## config.mk

```make
export PLATFORM = ihp-sg13g2
export DESIGN_NAME = password_key_input
export DESIGN_NICKNAME = d
export VERILOG_FILES = /design/src/rtl/password_key_input.sv
export SDC_FILE = /design/constraint.sdc
export NUM_CORES = 1
export LEC_CHECK = 0
export BUFFER_PORTS_ARGS = -buffer_cell sg13g2_buf_2
export CORE_MARGIN = 20
export CORE_UTILIZATION = 35
export CTS_CLUSTER_DIAMETER = 120
export DETAILED_ROUTE_END_ITERATION = 6
export PLACE_DENSITY = 0.53
export SLEW_MARGIN = 20
export SYNTH_ARGS = -nofsm -noshare
export SYNTH_HDL_FRONTEND = slang
export SYNTH_SLANG_ARGS = --single-unit
```

## constraint.sdc

```tcl
create_clock -name clk -period 3.55 [get_ports clk]
set_input_delay 0.71 -clock clk [delete_from_list [all_inputs] [get_ports clk]]
set_output_delay 0.71 -clock clk [all_outputs]
set_load 0.05 [all_outputs]
```

## src/rtl/password_key_input.sv

```systemverilog
// Key/switch input conditioner: 2-FF synchronisers, key debounce FSM and a one-cycle load strobe.
// Optional macro LOAD_ON_RELEASE_EN moves the load strobe and digit capture to the debounced release.
module password_key_input #(
  parameter int DEBOUNCE_CYCLES = 250000,
  parameter int DIGIT_W         = 4
) (
  input  logic               clk,
  input  logic               rst,
  input  logic               key_n,
  input  logic [DIGIT_W-1:0] SW,
  output logic               load,
  output logic [DIGIT_W-1:0] digit,
  output logic               key_db
);

  localparam int CNT_W = $clog2(DEBOUNCE_CYCLES + 1);
  localparam logic [CNT_W-1:0] CNT_MAX = CNT_W'(DEBOUNCE_CYCLES - 1);

  localparam logic [1:0] ST_IDLE         = 2'd0;
  localparam logic [1:0] ST_PRESS_WAIT   = 2'd1;
  localparam logic [1:0] ST_PRESSED      = 2'd2;
  localparam logic [1:0] ST_RELEASE_WAIT = 2'd3;

  logic               key_meta_q, key_s_q;
  logic [DIGIT_W-1:0] sw_meta_q, sw_s_q;

  logic [1:0]         state_q, state_d;
  logic [CNT_W-1:0]   cnt_q, cnt_d;
  logic               load_q, load_d;
  logic [DIGIT_W-1:0] digit_q, digit_d;
  logic               key_db_q, key_db_d;

  // Key synchroniser presets to "released" so reset never looks like a press.
  always_ff @(posedge clk or negedge rst) begin
    if (!rst) begin
      key_meta_q <= 1'b1;
      key_s_q    <= 1'b1;
      sw_meta_q  <= '0;
      sw_s_q     <= '0;
    end else begin
      key_meta_q <= key_n;
      key_s_q    <= key_meta_q;
      sw_meta_q  <= SW;
      sw_s_q     <= sw_meta_q;
    end
  end

  always_comb begin
    state_d  = state_q;
    cnt_d    = cnt_q;
    load_d   = 1'b0;
    digit_d  = digit_q;
    key_db_d = key_db_q;
    case (state_q)
      ST_IDLE: begin
        if (!key_s_q) begin
          state_d = ST_PRESS_WAIT;
          cnt_d   = '0;
        end
      end
      ST_PRESS_WAIT: begin
        if (key_s_q) begin
          state_d = ST_IDLE;
          cnt_d   = '0;
        end else if (cnt_q == CNT_MAX) begin
          state_d  = ST_PRESSED;
          key_db_d = 1'b1;
`ifndef LOAD_ON_RELEASE_EN
          load_d   = 1'b1;
          digit_d  = sw_s_q;
`endif
        end else begin
          cnt_d = cnt_q + CNT_W'(1);
        end
      end
      ST_PRESSED: begin
        if (key_s_q) begin
          state_d = ST_RELEASE_WAIT;
          cnt_d   = '0;
        end
      end
      ST_RELEASE_WAIT: begin
        // A low sample during release bounce returns to PRESSED without a new load.
        if (!key_s_q) begin
          state_d = ST_PRESSED;
          cnt_d   = '0;
        end else if (cnt_q == CNT_MAX) begin
          state_d  = ST_IDLE;
          key_db_d = 1'b0;
`ifdef LOAD_ON_RELEASE_EN
          load_d   = 1'b1;
          digit_d  = sw_s_q;
`endif
        end else begin
          cnt_d = cnt_q + CNT_W'(1);
        end
      end
      default: begin
        state_d = ST_IDLE;
        cnt_d   = '0;
      end
    endcase
  end

  always_ff @(posedge clk or negedge rst) begin
    if (!rst) begin
      state_q  <= ST_IDLE;
      cnt_q    <= '0;
      load_q   <= 1'b0;
      digit_q  <= '0;
      key_db_q <= 1'b0;
    end else begin
      state_q  <= state_d;
      cnt_q    <= cnt_d;
      load_q   <= load_d;
      digit_q  <= digit_d;
      key_db_q <= key_db_d;
    end
  end

  assign load   = load_q;
  assign digit  = digit_q;
  assign key_db = key_db_q;

endmodule

```

## ihp-sg13g2_excerpts/config.mk

```make
# Excerpt of ihp-sg13g2/config.mk
# The design's config.mk overrides what is set with ?=.
export DONT_USE_CELLS += \
sg13g2_lgcp_1 \
sg13g2_sighold \
sg13g2_slgcp_1 \
sg13g2_dfrbp_2
export IO_PLACER_V ?= Metal2
export IO_PLACER_H ?= Metal3
export CORE_MARGIN ?= 17.5
export PLACE_DENSITY ?= 0.65
export MIN_ROUTING_LAYER    ?= Metal2
export MAX_ROUTING_LAYER    ?= Metal5
```

## ihp-sg13g2_excerpts/tech.lef

```lef
# Excerpt of ihp-sg13g2/lef/sg13g2_tech.lef
LAYER Metal2
  TYPE ROUTING ;
  DIRECTION VERTICAL ;
  PITCH 0.48 ;
  WIDTH 0.20 ;
END Metal2
LAYER Metal3
  TYPE ROUTING ;
  DIRECTION HORIZONTAL ;
  PITCH 0.42 ;
  WIDTH 0.20 ;
END Metal3
LAYER Metal4
  TYPE ROUTING ;
  DIRECTION VERTICAL ;
  PITCH 0.48 ;
  WIDTH 0.20 ;
END Metal4
LAYER Metal5
  TYPE ROUTING ;
  DIRECTION HORIZONTAL ;
  PITCH 0.42 ;
  WIDTH 0.20 ;
END Metal5
# Excerpt of ihp-sg13g2/lef/sg13g2_stdcell.lef
SITE CoreSite
  CLASS CORE ;
  SIZE 0.48 BY 3.78 ;
END CoreSite
```

## ihp-sg13g2_excerpts/setRC.tcl

```tcl
# Excerpt of ihp-sg13g2/setRC.tcl
# Resistance in kohm and capacitance in pF, per um of wire. Final timing uses extracted values instead.
set_layer_rc -layer Metal2 -resistance 2.53519E-03 -capacitance 1.69121E-04
set_layer_rc -layer Metal3 -resistance 1.54329E-03 -capacitance 1.82832E-04
set_layer_rc -layer Metal4 -resistance 6.31424E-04 -capacitance 1.66454E-04
set_layer_rc -layer Metal5 -resistance 6.84051E-04 -capacitance 8.57431E-05
set_wire_rc -signal -resistance 2.07259E-03 -capacitance 1.73072E-04
set_wire_rc -clock -resistance 2.48603E-03 -capacitance 1.44812E-04
```

## ihp-sg13g2_excerpts/cells.lib

```liberty
/* An excerpt, not the whole library; the values are those that the flow read. Cells: for some kinds
   of gate, the type with the most total area after synthesis (run 1). It also covers part of the
   worst setup path after layout (run 1). Delay tables are given for some arcs of that path, cut to
   the rows and columns near its slews and loads. Where several tables fit an arc's edges, the
   slowest sets its delay; tables that set no delay on this path are left out. Other cells,
   attributes and tables are omitted. */
/* ihp-sg13g2/lib/sg13g2_stdcell_typ_1p20V_25C.lib */
library (sg13g2_stdcell_typ_1p20V_25C) {
  delay_model : table_lookup;
  capacitive_load_unit (1,pf);
  leakage_power_unit : "1pW";
  time_unit : "1ns";
  voltage_unit : "1V";
  nom_temperature : 25;
  nom_voltage : 1.2;
  operating_conditions (sg13g2_stdcell_typ_1p20V_25C) {
    process : 1;
    temperature : 25;
    voltage : 1.2;
  }
  lu_table_template (TIMING_DELAY_7x7ds1) {
    variable_1 : input_net_transition;
    variable_2 : total_output_net_capacitance;
  }
  cell (sg13g2_dfrbpq_1) {
    area : 48.9888;
    cell_leakage_power : 510.516;
    pin (Q) {
      direction : "output";
      function : "IQ";
      max_capacitance : 0.3;
      timing () {
        related_pin : "CLK";
        timing_sense : non_unate;
        timing_type : rising_edge;
        cell_rise (TIMING_DELAY_7x7ds1) {
          index_1 ("0.0186, 0.0966");
          index_2 ("0.001, 0.0234, 0.039");
          values ( \
            "0.156312, 0.221556, 0.264872", \
            "0.193883, 0.259702, 0.303134" \
          );
        }
      }
    }
    pin (CLK) {
      direction : "input";
      capacitance : 0.00276968;
    }
    pin (D) {
      direction : "input";
      capacitance : 0.00141962;
    }
    pin (RESET_B) {
      direction : "input";
      capacitance : 0.00508666;
    }
    ff (IQ,IQN) {
      clear : "RESET_B'";
      clocked_on : "CLK";
      next_state : "D";
    }
  }
  cell (sg13g2_mux2_1) {
    area : 18.144;
    cell_leakage_power : 246.339;
    pin (X) {
      direction : "output";
      function : "(!S*A0)+(S*A1)";
      max_capacitance : 0.3;
      timing () {
        related_pin : "S";
        timing_sense : negative_unate;
        timing_type : combinational;
        when : "(A0 * !A1)";
        cell_rise (TIMING_DELAY_7x7ds1) {
          index_1 ("0.0966, 0.174, 0.3294, 0.6408");
          index_2 ("0.001, 0.0234");
          values ( \
            "0.148863, 0.218209", \
            "0.169573, 0.238893", \
            "0.198968, 0.268352", \
            "0.239616, 0.309238" \
          );
        }
      }
    }
    pin (A0) {
      direction : "input";
      capacitance : 0.00278055;
    }
    pin (A1) {
      direction : "input";
      capacitance : 0.00288461;
    }
    pin (S) {
      direction : "input";
      capacitance : 0.00505031;
    }
  }
  cell (sg13g2_nand4_1) {
    area : 10.8864;
    cell_leakage_power : 91.5718;
    pin (Y) {
      direction : "output";
      function : "!(A*B*C*D)";
      max_capacitance : 0.3;
      timing () {
        related_pin : "B";
        timing_sense : negative_unate;
        timing_type : combinational;
        cell_fall (TIMING_DELAY_7x7ds1) {
          index_1 ("0.0966, 0.174, 0.3294");
          index_2 ("0.0234, 0.039");
          values ( \
            "0.281225, 0.404159", \
            "0.311595, 0.435433", \
            "0.366828, 0.495835" \
          );
        }
      }
      timing () {
        related_pin : "D";
        timing_sense : negative_unate;
        timing_type : combinational;
        cell_fall (TIMING_DELAY_7x7ds1) {
          index_1 ("0.174, 0.3294");
          index_2 ("0.001, 0.0234, 0.039, 0.0648");
          values ( \
            "0.1265, 0.313436, 0.436884, 0.639755", \
            "0.15249, 0.354015, 0.480567, 0.684932" \
          );
        }
      }
    }
    pin (A) {
      direction : "input";
      capacitance : 0.00287103;
    }
    pin (B) {
      direction : "input";
      capacitance : 0.00301034;
    }
    pin (C) {
      direction : "input";
      capacitance : 0.00302907;
    }
    pin (D) {
      direction : "input";
      capacitance : 0.00299934;
    }
  }
  cell (sg13g2_nor4_1) {
    area : 10.8864;
    cell_leakage_power : 99.7618;
    pin (Y) {
      direction : "output";
      function : "!(A+B+C+D)";
      max_capacitance : 0.3;
    }
    pin (A) {
      direction : "input";
      capacitance : 0.00298675;
    }
    pin (B) {
      direction : "input";
      capacitance : 0.003003;
    }
    pin (C) {
      direction : "input";
      capacitance : 0.00297233;
    }
    pin (D) {
      direction : "input";
      capacitance : 0.00283259;
    }
  }
  cell (sg13g2_nor4_2) {
    area : 21.7728;
    pin (Y) {
      direction : "output";
      function : "!(A+B+C+D)";
      max_capacitance : 0.6;
      timing () {
        related_pin : "D";
        timing_sense : negative_unate;
        timing_type : combinational;
        cell_rise (TIMING_DELAY_7x7ds1) {
          index_1 ("0.0966, 0.174, 0.3294");
          index_2 ("0.001, 0.0468, 0.078");
          values ( \
            "0.0865372, 0.365531, 0.550956", \
            "0.10441, 0.392836, 0.578081", \
            "0.129409, 0.45039, 0.636735" \
          );
        }
      }
    }
    pin (A) {
      direction : "input";
      capacitance : 0.00575888;
    }
    pin (B) {
      direction : "input";
      capacitance : 0.00571716;
    }
    pin (C) {
      direction : "input";
      capacitance : 0.00567206;
    }
    pin (D) {
      direction : "input";
      capacitance : 0.00553397;
    }
  }
  cell (sg13g2_o21ai_1) {
    area : 9.072;
    cell_leakage_power : 126.64;
    pin (Y) {
      direction : "output";
      function : "!((A1+A2)*B1)";
      max_capacitance : 0.3;
    }
    pin (A1) {
      direction : "input";
      capacitance : 0.00337155;
    }
    pin (A2) {
      direction : "input";
      capacitance : 0.0033406;
    }
    pin (B1) {
      direction : "input";
      capacitance : 0.00320963;
    }
  }
}
```

**Use of the excerpt's cells after synthesis (run 1)**

Cells by type:

| cell | count | area (um2) |
|---|---|---|
| dfrbpq_1 | 36 | 1763.6 |
| nor4_1 | 13 | 141.5 |
| mux2_1 | 7 | 127.0 |
| o21ai_1 | 14 | 127.0 |
| nand4_1 | 11 | 119.8 |
| nor4_2 | 1 | 21.8 |
| types not in the excerpt (21) | 95 | 869.1 |
| all cells | 177 | 3169.7 |

**Slew, load and delay along the final worst setup path (run 1)**

Extracted parasitics: loads include the wires, and delays are computed at the effective capacitance, not at the whole load.

- Kind: reg2reg
- Launch clock arrival: 0.2162 ns

Arcs:

| cell | pins | transitions | input wire delay (ns) | slew at the input (ns) | output load (pF) | arc delay (ns) | output arrival (ns) |
|---|---|---|---|---|---|---|---|
| dfrbpq_1 | CLK->Q | rise->rise | 0.0000 | 0.0383 | 0.0303 | 0.2500 | 0.4662 |
| nand4_1 | B->Y | rise->fall | 0.0004 | 0.1283 | 0.0269 | 0.3208 | 0.7874 |
| nor4_2 | D->Y | fall->rise | 0.0006 | 0.3187 | 0.0128 | 0.2100 | 0.9980 |
| nand4_1 | D->Y | rise->fall | 0.0001 | 0.1956 | 0.0259 | 0.3388 | 1.3369 |
| mux2_1 | S->X | fall->rise | 0.0003 | 0.3092 | 0.0044 | 0.2056 | 1.5427 |

- Arrival time: 1.5428 ns
- Required time: 3.6479 ns
- Path slack: 2.1051 ns

==> run summary, run 1 <==
Status -> complete, no violations
Internal power -> 0.656 mW
Yosys reg bits -> 36
Top_reg_cell synth -> dfrbpq_1
Top achievable clock speed -> 692 MHz
Hold Slack -> 0.196 ns
Sequential fraction of the synthesis area -> 55.6%
Clk sink count -> 36
DRC Markers -> 0
Tcrit/Tclk final -> 40.7%
Startpoint types -> register
Netlist cell types -> 27
CTS root buffer -> buf_4
Post-CTS setup buffer count -> 0
Area grow syn2layout -> 9.04%
Warnings from Yosys -> 1
Synthesized cell area -> 3170 µm²
Least-Margin Pin Slew -> 0.402 ns
Chip Width -> 135 µm
Number of diodes -> 0
Cts bufs inserted -> 9
H-Tree Depth -> 3
Total design power -> 0.765 mW
All-layer global routing usage -> 4.27%
Number of antenna violations at the first check in global routing -> 0
Min-delay worst type -> reg2reg
Relative slew margins -> 84.0%
CTS tree -> done
Total wire length -> 5350 µm
First-pass GRT wire length -> 8500 µm
Most frequent cell after synthesis -> dfrbpq_1
Vias in the first global route -> 1375
Power density cells -> 221 nW/µm²
Clock Skew -> 0.00664 ns
Initial DRT Pass Iterations -> 4
# rows -> 24
Top cells by count, synth -> dfrbpq_1 (36), o21ai_1 (14), nor4_1 (13)
Dominant cells by area after synthesis -> dfrbpq_1 (56%), nor4_1 (4.5%), mux2_1 (4.0%)
Psw -> 0.109 mW
LEAKAGE -> 332 nW
I/O pin cnt -> 13
Gr ovfl total -> 0
Tapcells -> 0
Largest net degree at the start of global routing -> 9
Clock network power share -> 24.5%
Fin. Hold Viols -> 0
Initial DRC count -> 73
Die area -> 18300 µm²
Via density -> 6.74
Synth Net Count -> 184
Final instance area -> 3460 µm²
Top cell type's share of synthesized area -> 55.6%
Logic gate share of total power -> 3.0%
Post-DP HPWL -> 4100 µm
Worst Setup End Kind -> register
Layout cell share with drive strength beyond 1 -> 11.1%
RSZ-0062 raised after global routing -> no
Clock transition at the registers of the reported paths -> 0.04 ns
Setup-failing EPs final -> 0
Syn Area/Cell -> 17.9 µm²
Mapped Cells -> 177
Avg WL per Cell -> 25.8 µm
Tmin final -> 1.44 ns
Cts repair resizes -> 0
Post-route ant nets -> 0
Die Ht -> 135 µm
Post-DP Area -> 3300 µm²
CP required -> 3.65 ns
Critical path arrival -> 1.54 ns
Max-fanout violation count -> 0
Sw Ratio -> 14.3%
WS Path Type -> reg2reg
Flop pwr share -> 72.5%
GP Congestion -> 0.468
Max FO, Critical Path -> 7
Post-layout nets -> 212
Peak VDD IR -> 1810 µV
Skew-Pair Late Insertion Delay -> 0.22 ns
Final max-slew violation count -> 0
Clock buffer depth -> 2
Leading area contributor after synthesis -> dfrbpq_1
Max-capacitance violation count -> 0
Initial Utilization -> 37.0%
Final TNS setup -> 0 ns
Vias -> 1396
CTS Hold Buffers Added -> 0
Port bufs -> 12
CORE AREA -> 8580 µm²
-- layer usage --
metal	part of all wire [%]	routed length (µm)	vias up	GRT usage (%)
Metal5	0	0	-	0
Metal3	43	2290	14	6.64
Metal1	-	-	726	-
Metal2	56	2980	656	11.0
Metal4	1.3	68	0	0
-- worst max-delay path: stages, from the launching register on --
cell and delay, ns:
dfrbpq_1 0.25, nand4_1 0.32, nor4_2 0.21, nand4_1 0.34
mux2_1 0.21
-- final timing paths --
path | from | slack (ns) | end | cells after the start
max reg2reg | cnt_q[1]$_DFFE_PN0P_ | 2.11 | digit[1]$_DFFE_PN0P_ | 4
min | sw_meta_q[1]$_DFF_PN0_ | 0.20 | sw_s_q[1]$_DFF_PN0_ | 0
max in group asynchronous | rst | 2.33 | load$_DFF_PN0_ | 3
min in group asynchronous | rst | 0.69 | cnt_q[15]$_DFFE_PN0P_ | 1
min reg2reg | sw_meta_q[1]$_DFF_PN0_ | 0.20 | sw_s_q[1]$_DFF_PN0_ | 0
max | cnt_q[1]$_DFFE_PN0P_ | 2.11 | digit[1]$_DFFE_PN0P_ | 4
-- area by class of cell --
cell class,count,area [µm²]
fill,538,5120
sequential,36,1760
multi-input combinational,124,1290
timing repair buffer,25,203
clock buffer,9,131
inverter,9,49.0
clock inverter,4,21.8
-- cells by family (layout without fill, tap and decap cells) --
| kind of cell | after synthesis | count (layout) | synth area share (%) |
|---|---|---|---|
| compound gates | 31 | 31 | 9.96 |
| xor+xnor | 1 | 1 | 0.458 |
| buf+inv | 17 | 47 | 3.72 |
| flops | 36 | 36 | 55.6 |
| mux | 7 | 7 | 4.01 |
| simple gates | 85 | 85 | 26.2 |
-- stage by stage --
stage | utilization [%] | setup WS [ns] | instances
final | 40.3 | 2.11 | 207
after global routing | 40.3 | 1.97 | 207
after CTS | 40.3 | 2.11 | 207
after detailed placement | 38.5 | 2.08 | 194
after global placement | 38.5 | 2.13 | 194
after floorplan | - | 2.42 | 177
-- power groups by stage --
stage	sequential [mW]	clock, mW	combinational [mW]
finish	0.555	0.187	0.0231
global route	0.555	0.210	0.0260
CTS	0.555	0.194	0.0234
detailed placement	0.561	0	0.0234
global placement	0.561	0	0.0228
floorplan	0.560	0	0.0120
-- sequential cells by signal (all words and copies together) (netlist names) --
signal,count
cnt_q,18
key_s_q,1
digit,4
key_meta_q,1
key_db,1
sw_meta_q,4
load,1
state_q,2
sw_s_q,4
-- cells in the final DEF (no fill, tap or decap), types with 2 or more instances in the layout --
| cell | netlist | routed |
|---|---|---|
| or2_1 | 3 | 3 |
| nor2_1 | 6 | 6 |
| buf_4 | 1 | 9 |
| buf_2 | 2 | 12 |
| nand2b_1 | 3 | 3 |
| nor3_1 | 7 | 7 |
| nor4_1 | 13 | 13 |
| nand2_1 | 10 | 10 |
| nand3b_1 | 2 | 2 |
| and2_1 | 8 | 8 |
| nand3_1 | 10 | 10 |
| and4_1 | 2 | 2 |
| buf_1 | 5 | 13 |
| a21oi_1 | 7 | 7 |
| mux2_1 | 7 | 7 |
| nand4_1 | 11 | 11 |
| nor2b_1 | 5 | 5 |
| a21o_1 | 9 | 9 |
| dfrbpq_1 | 36 | 36 |
| o21ai_1 | 14 | 14 |
| or3_1 | 2 | 2 |
| inv_1 | 9 | 13 |
Note: power is estimated with default switching activity, not from simulation.
==> run 2, diff against run 1 <==
--- a/config.mk
+++ b/config.mk
@@ -5,12 +5,13 @@
 export SDC_FILE = /design/constraint.sdc
 export NUM_CORES = 1
 export LEC_CHECK = 0
+export ABC_AREA = 1
 export BUFFER_PORTS_ARGS = -buffer_cell sg13g2_buf_2
 export CORE_MARGIN = 20
 export CORE_UTILIZATION = 35
 export CTS_CLUSTER_DIAMETER = 120
 export DETAILED_ROUTE_END_ITERATION = 6
-export PLACE_DENSITY = 0.53
+export PLACE_DENSITY = 0.56
 export SLEW_MARGIN = 20
 export SYNTH_ARGS = -nofsm -noshare
 export SYNTH_HDL_FRONTEND = slang
==> constraint.sdc (replaced) <==
create_clock -name clk -period 1.2 [get_ports clk]
set_input_delay 0.24 -clock clk [delete_from_list [all_inputs] [get_ports clk]]
set_output_delay 0.24 -clock clk [all_outputs]
set_load 0.05 [all_outputs]
==> run 2 against run 1 <==
The flow now finishes with violations (negative setup slack). Utilization grew 6.1 points. Final cell count rose by 15%. Cell area increased by 5.3%. Critical endpoint is now cnt_q[16]$_DFFE_PN0P_.
==> run summary, run 2 <==
Area grow syn2layout -> 26.3%
CORE AREA -> 7850 µm²
Levels on crit path -> 12
Worst Setup End Kind -> register
Final max-slew violation count -> 0
Die Ht -> 131 µm
Yosys reg bits -> 36
Final instance area -> 3640 µm²
Die area -> 17100 µm²
Setup-failing EPs final -> 6
Top cells by count, synth -> dfrbpq_1 (36), nand2_1 (27), inv_1 (25)
Setup ws final -> -0.168 ns
Post-DP Area -> 3330 µm²
Chip Width -> 131 µm
Initial DRT Pass Iterations -> 4
Leading area contributor after synthesis -> dfrbpq_1
Dominant cells by area after synthesis -> dfrbpq_1 (61%), nand2_1 (6.8%), inv_1 (4.7%)
Least-Margin Pin Slew -> 0.216 ns
Largest reg by FF count -> cnt_q
Clock buffer depth -> 2
Status -> finished, violations left
Fin. Hold Viols -> 0
Tapcells -> 0
Max FO, Critical Path -> 4
Failing checks -> negative setup slack
Warnings from Yosys -> 1
CTS tree -> done
Port bufs -> 12
Cts bufs inserted -> 9
Min-delay worst type -> in2reg
Tmin final -> 1.37 ns
Clock Skew -> 0.00488 ns
Gr ovfl total -> 0
Number of diodes -> 0
Post-route ant nets -> 0
Worst path top cell family by delay -> simple AND/OR/NAND/NOR gates
GP Congestion -> 0.479
CTS root buffer -> buf_4
Vias -> 1350
Vias in the first global route -> 1418
Number of antenna violations at the first check in global routing -> 0
Reg-to-reg endpoint -> cnt_q[16]$_DFFE_PN0P_
Most frequent cell after synthesis -> dfrbpq_1
Post-Route Utilization -> 46.4%
CP required -> 1.31 ns
Startpoint types -> register
Avg WL per Cell -> 20.2 µm
Register-to-Register Path Depth -> 12
Clk sink count -> 36
Crit-path cells -> nand2_2 > nor3_2 > nand4_1 > nor3_2 > nand4_1 > nor3_2 > buf_1 > nand2_2 > nor2_2 > nor2_1 > nand2_1 > nand2_1
Max-fanout violation count -> 0
CTS Hold Buffers Added -> 0
RSZ-0062 raised after global routing -> yes
DRC Markers -> 0
Netlist cell types -> 21
Dpl cells -> 215
Sequential fraction of the synthesis area -> 61.2%
WS Path Type -> reg2reg
Clock transition at the registers of the reported paths -> 0.04 ns
I/O pin cnt -> 13
Most common cell after layout, fill and taps aside -> buf_1
Skew-Pair Late Insertion Delay -> 0.22 ns
Cell mode on critical path -> nor3_2
Total design power -> 2.29 mW
Critical path arrival -> 1.48 ns
Max-capacitance violation count -> 0
Worst Min Path Start -> SW[3]
First-pass GRT wire length -> 8140 µm
Mapped Cells -> 165
Hold path depth -> 1
H-Tree Depth -> 3
Power density cells -> 630 nW/µm²
Syn Area/Cell -> 17.5 µm²
Initial Utilization -> 36.7%
Slowest stage cell, crit path -> dfrbpq_2
# rows -> 23
Post-DP HPWL -> 3610 µm
Post-layout nets -> 241
Peak VDD IR -> 3030 µV
Hold Path End -> sw_meta_q[3]$_DFF_PN0_
Final cell count without fillers -> 239
Top cell type's share of synthesized area -> 61.2%
Initial DRC count -> 60
Total wire length -> 4820 µm
R2R setup slack -> -0.17 ns
CP Buf/Inv Count -> 1
Synth Net Count -> 172
Largest net degree at the start of global routing -> 9
Via density -> 5.65
Top achievable clock speed -> 731 MHz
Relative slew margins -> 91.4%
LEAKAGE -> 276 nW
Top_reg_cell synth -> dfrbpq_1
Slowest cell delay on critical path -> 0.19 ns
FF-to-FF Start -> cnt_q[1]$_DFFE_PN0P_
Layout cell share with drive strength beyond 1 -> 25.5%
Tcrit/Tclk final -> 114%
Most frequent cells in the layout -> buf_1 (40), dfrbpq_1 (31), inv_1 (23)
All-layer global routing usage -> 4.27%
Synthesized cell area -> 2880 µm²
Max reg flops -> 18
Place WS -> -0.163 ns
==> run 2: cell count changes in the layout (fill, tap and decap cells not counted), sizes merged, moves of 6 or more <==
cell	before	now
nand2	11	28
nor4	14	4
buf	34	72
nor2	6	12
and2	8	0
nand4	11	5
inv	13	29
a21o	9	2
==> run 2: power breakdown <==
group	switching (mW)	total, mW	internal [mW]
Sequential	0.00565	1.64	1.63
Clock	0.279	0.591	0.312
Combinational	0.0406	0.0641	0.0235
==> run 2: final cells by class <==
type | instances | area [µm²]
inverter | 25 | 147
clock buffer | 12 | 152
multi-input combinational | 102 | 1040
fill | 493 | 4210
sequential | 36 | 1770
timing repair buffer | 60 | 506
clock inverter | 4 | 21.8
==> run 2: how the worst max path moves through the flow <==
stage                       endpoint                 start  slack [ns]
2_1_floorplan  cnt_q[17]$_DFFE_PN0P_  cnt_q[0]$_DFFE_PN0P_       -0.32
3_3_place_gp   cnt_q[17]$_DFFE_PN0P_  cnt_q[2]$_DFFE_PN0P_       -0.13
3_5_place_dp   cnt_q[17]$_DFFE_PN0P_  cnt_q[2]$_DFFE_PN0P_       -0.16
4_1_cts        cnt_q[17]$_DFFE_PN0P_  cnt_q[1]$_DFFE_PN0P_       -0.16
5_1_grt        cnt_q[16]$_DFFE_PN0P_  cnt_q[0]$_DFFE_PN0P_       -0.31
6_report       cnt_q[16]$_DFFE_PN0P_  cnt_q[1]$_DFFE_PN0P_       -0.17
==> run 2: cell families (layout without fill, tap and decap cells) <==
kind of cell              count (synthesis)  in the layout  share of synthesized area [%]
DFF                                      36             36                           61.2
buffers and inverters                    27            101                           5.23
and+or+nand+nor                          72             72                           21.9
muxes                                     4              4                           2.52
AOI/OAI and AO/OA                        23             23                           7.68
xor gates and xnor gates                  3              3                           1.51
==> run 2: timing repair <==
action / in CTS / in global routing
pin swaps: 5 / 6
gates resized for setup: 7 / 16
setup buffers: 7 / 4
setup endpoints to repair: 11 / 18
endpoints found under the hold margin: 0 / 0
==> run 2: metal layers <==
layer   wire [µm]  GRT usage [%]
Metal2       2750           11.5
Metal3       1970           6.29
Metal4        106              0
Metal5          0              0
==> run 2: through the flow <==
step | TNS, ns | hold slack, ns
final | -0.753 | 0.105
after global routing | -2.11 | 0.0764
after CTS | -0.899 | 0.0963
after detailed placement | -1.11 | 0.184
after global placement | -0.886 | 0.184
after floorplan | -1.53 | 0.184
==> run 3, diff against run 2 <==
--- a/config.mk
+++ b/config.mk
@@ -11,7 +11,7 @@
 export CORE_UTILIZATION = 35
 export CTS_CLUSTER_DIAMETER = 120
 export DETAILED_ROUTE_END_ITERATION = 6
-export PLACE_DENSITY = 0.56
+export PLACE_DENSITY = 0.54
 export SLEW_MARGIN = 20
 export SYNTH_ARGS = -nofsm -noshare
 export SYNTH_HDL_FRONTEND = slang
==> constraint.sdc (replaced) <==
create_clock -name clk -period 1.35 [get_ports clk]
set_input_delay 0.27 -clock clk [delete_from_list [all_inputs] [get_ports clk]]
set_output_delay 0.27 -clock clk [all_outputs]
set_load 0.05 [all_outputs]
==> run 3 against run 2 <==
The run still ends with negative setup slack unresolved. Utilization decreased by 2.6 points. Critical path depth is 2 lower. Clock skew is 0.0012 ns lower. Final cell count shrank 6.7%. Die area did not move. Sequential cell count unchanged. Via count shrank 6.4%. Register-to-register slack improved by 0.14 ns. Non-clock buffer count decreased by 15. Sequential share of layout area grew 2.7 points. Global-route usage decreased by 0.24 points. Critical endpoint is now cnt_q[17]$_DFFE_PN0P_. Routed wire length down 7.9%.
==> run summary, run 3 (same netlist as run 2, synthesis figures left out) <==
Status -> finished, violations left
Failing checks -> negative setup slack
Total wire length -> 4440 µm
Setup-failing EPs final -> 2
Tcrit/Tclk final -> 102%
Tapcells -> 0
CP required -> 1.45 ns
# rows -> 23
Largest reg by FF count -> cnt_q
Most frequent cells in the layout -> dfrbpq_1 (34), buf_1 (33), inv_1 (28)
Clock transition at the registers of the reported paths -> 0.04 ns
All-layer global routing usage -> 4.03%
Final max-slew violation count -> 0
Post-layout nets -> 226
WS Path Type -> reg2reg
Startpoint types -> register
Hold path depth -> 1
Clock buffer depth -> 2
R2R setup slack -> -0.03 ns
Worst Min Path Start -> SW[1]
FF-to-FF Start -> cnt_q[3]$_DFFE_PN0P_
Critical path arrival -> 1.48 ns
Layout cell share with drive strength beyond 1 -> 16.1%
Cts bufs inserted -> 9
CORE AREA -> 7850 µm²
Vias in the first global route -> 1308
Largest net degree at the start of global routing -> 9
CTS tree -> done
Chip Width -> 131 µm
Power density cells -> 588 nW/µm²
DRC Markers -> 0
Total design power -> 2.02 mW
Max-capacitance violation count -> 0
Peak VDD IR -> 4870 µV
Post-DP HPWL -> 3370 µm
Skew-Pair Late Insertion Delay -> 0.22 ns
First-pass GRT wire length -> 7520 µm
RSZ-0062 raised after global routing -> yes
Min-delay worst type -> in2reg
Post-Route Utilization -> 43.8%
Max reg flops -> 18
Relative slew margins -> 91.2%
I/O pin cnt -> 13
Most common cell after layout, fill and taps aside -> dfrbpq_1
Avg WL per Cell -> 19.9 µm
Vias -> 1264
Tmin final -> 1.38 ns
Clk sink count -> 36
Setup ws final -> -0.0282 ns
Via density -> 5.67
Port bufs -> 12
Initial DRT Pass Iterations -> 4
Number of antenna violations at the first check in global routing -> 0
Worst Setup End Kind -> register
Hold Path End -> sw_meta_q[1]$_DFF_PN0_
Gr ovfl total -> 0
Hold Slack -> 0.134 ns
Max FO, Critical Path -> 4
Initial Utilization -> 36.7%
LEAKAGE -> 289 nW
Die Ht -> 131 µm
Reg-to-reg endpoint -> cnt_q[17]$_DFFE_PN0P_
Post-route ant nets -> 0
Initial DRC count -> 64
Die area -> 17100 µm²
H-Tree Depth -> 3
Clock Skew -> 0.00368 ns
Fin. Hold Viols -> 0
Least-Margin Pin Slew -> 0.220 ns
Area grow syn2layout -> 19.2%
Fill cells -> 482
CTS root buffer -> buf_4
GP Congestion -> 0.487
Max-fanout violation count -> 0
Register-to-Register Path Depth -> 10
CTS Hold Buffers Added -> 0
Top achievable clock speed -> 726 MHz
Number of diodes -> 0
[run 3: cell count changes in the layout (fill, tap and decap cells not counted), sizes merged]
cell	delta
buf	-16
[run 3: worst max-delay path by stage]
stage | startpoint | end | slack, ns
after floorplan | cnt_q[0]$_DFFE_PN0P_ | cnt_q[17]$_DFFE_PN0P_ | -0.17
after global placement | cnt_q[3]$_DFFE_PN0P_ | cnt_q[17]$_DFFE_PN0P_ | 0.04
after detailed placement | cnt_q[1]$_DFFE_PN0P_ | cnt_q[17]$_DFFE_PN0P_ | -0.03
after CTS | cnt_q[1]$_DFFE_PN0P_ | cnt_q[17]$_DFFE_PN0P_ | -0.004
after global routing | cnt_q[1]$_DFFE_PN0P_ | cnt_q[17]$_DFFE_PN0P_ | -0.19
final | cnt_q[3]$_DFFE_PN0P_ | cnt_q[17]$_DFFE_PN0P_ | -0.03
[run 3: where the power goes]
group / internal [mW] / switching (mW)
Clock: 0.269 / 0.242
Combinational: 0.0160 / 0.0337
Sequential: 1.45 / 0.00481
[run 3: cell type report]
type	instances	area [µm²]	share of cell area, %
Sequential cell	36	1770	51.5
Multi-Input combinational cell	102	996	29.0
Timing Repair Buffer	45	367	10.7
Clock buffer	11	145	4.23
Inverter	25	138	4.01
Clock inverter	4	21.8	0.634
[run 3: repair_timing]
item / CTS / global route
resized for setup: 1 / 3
pin swaps: 1 / 4
hold endpoints to repair: 0 / 0
setup endpoints to repair: 2 / 12
setup buffers: 6 / 2
[run 3: routing by layer]
| layer | up-vias | track usage (%) | routed length [µm] |
|---|---|---|---|
| Metal1 | 687 | - | - |
| Metal2 | 561 | 10.9 | 2480 |
| Metal5 | - | 0 | 0 |
| Metal3 | 16 | 5.89 | 1900 |
| Metal4 | 0 | 0 | 56 |
[run 3: critical path, cell delays in order (launching register included)]
cell and delay (ns):
dfrbpq_1 0.19, inv_1 0.05, nor3_2 0.11, nand4_1 0.18, nor3_2 0.11, nand4_1 0.15
nor3_2 0.16, nand3_1 0.15, nor2_2 0.07, nor2_1 0.04, nor2_1 0.04
[run 3: stage by stage]
stage / setup slack (ns) / TNS, ns / cell area [µm²] / instances
2_1_floorplan: -0.170 / -0.645 / 2900 / 165
3_3_place_gp: 0.0379 / 0 / 3210 / 203
3_5_place_dp: -0.0299 / -0.0299 / 3210 / 203
4_1_cts: -0.00354 / -0.00354 / 3420 / 224
5_1_grt: -0.186 / -0.822 / 3430 / 223
6_report: -0.0282 / -0.0368 / 3430 / 223
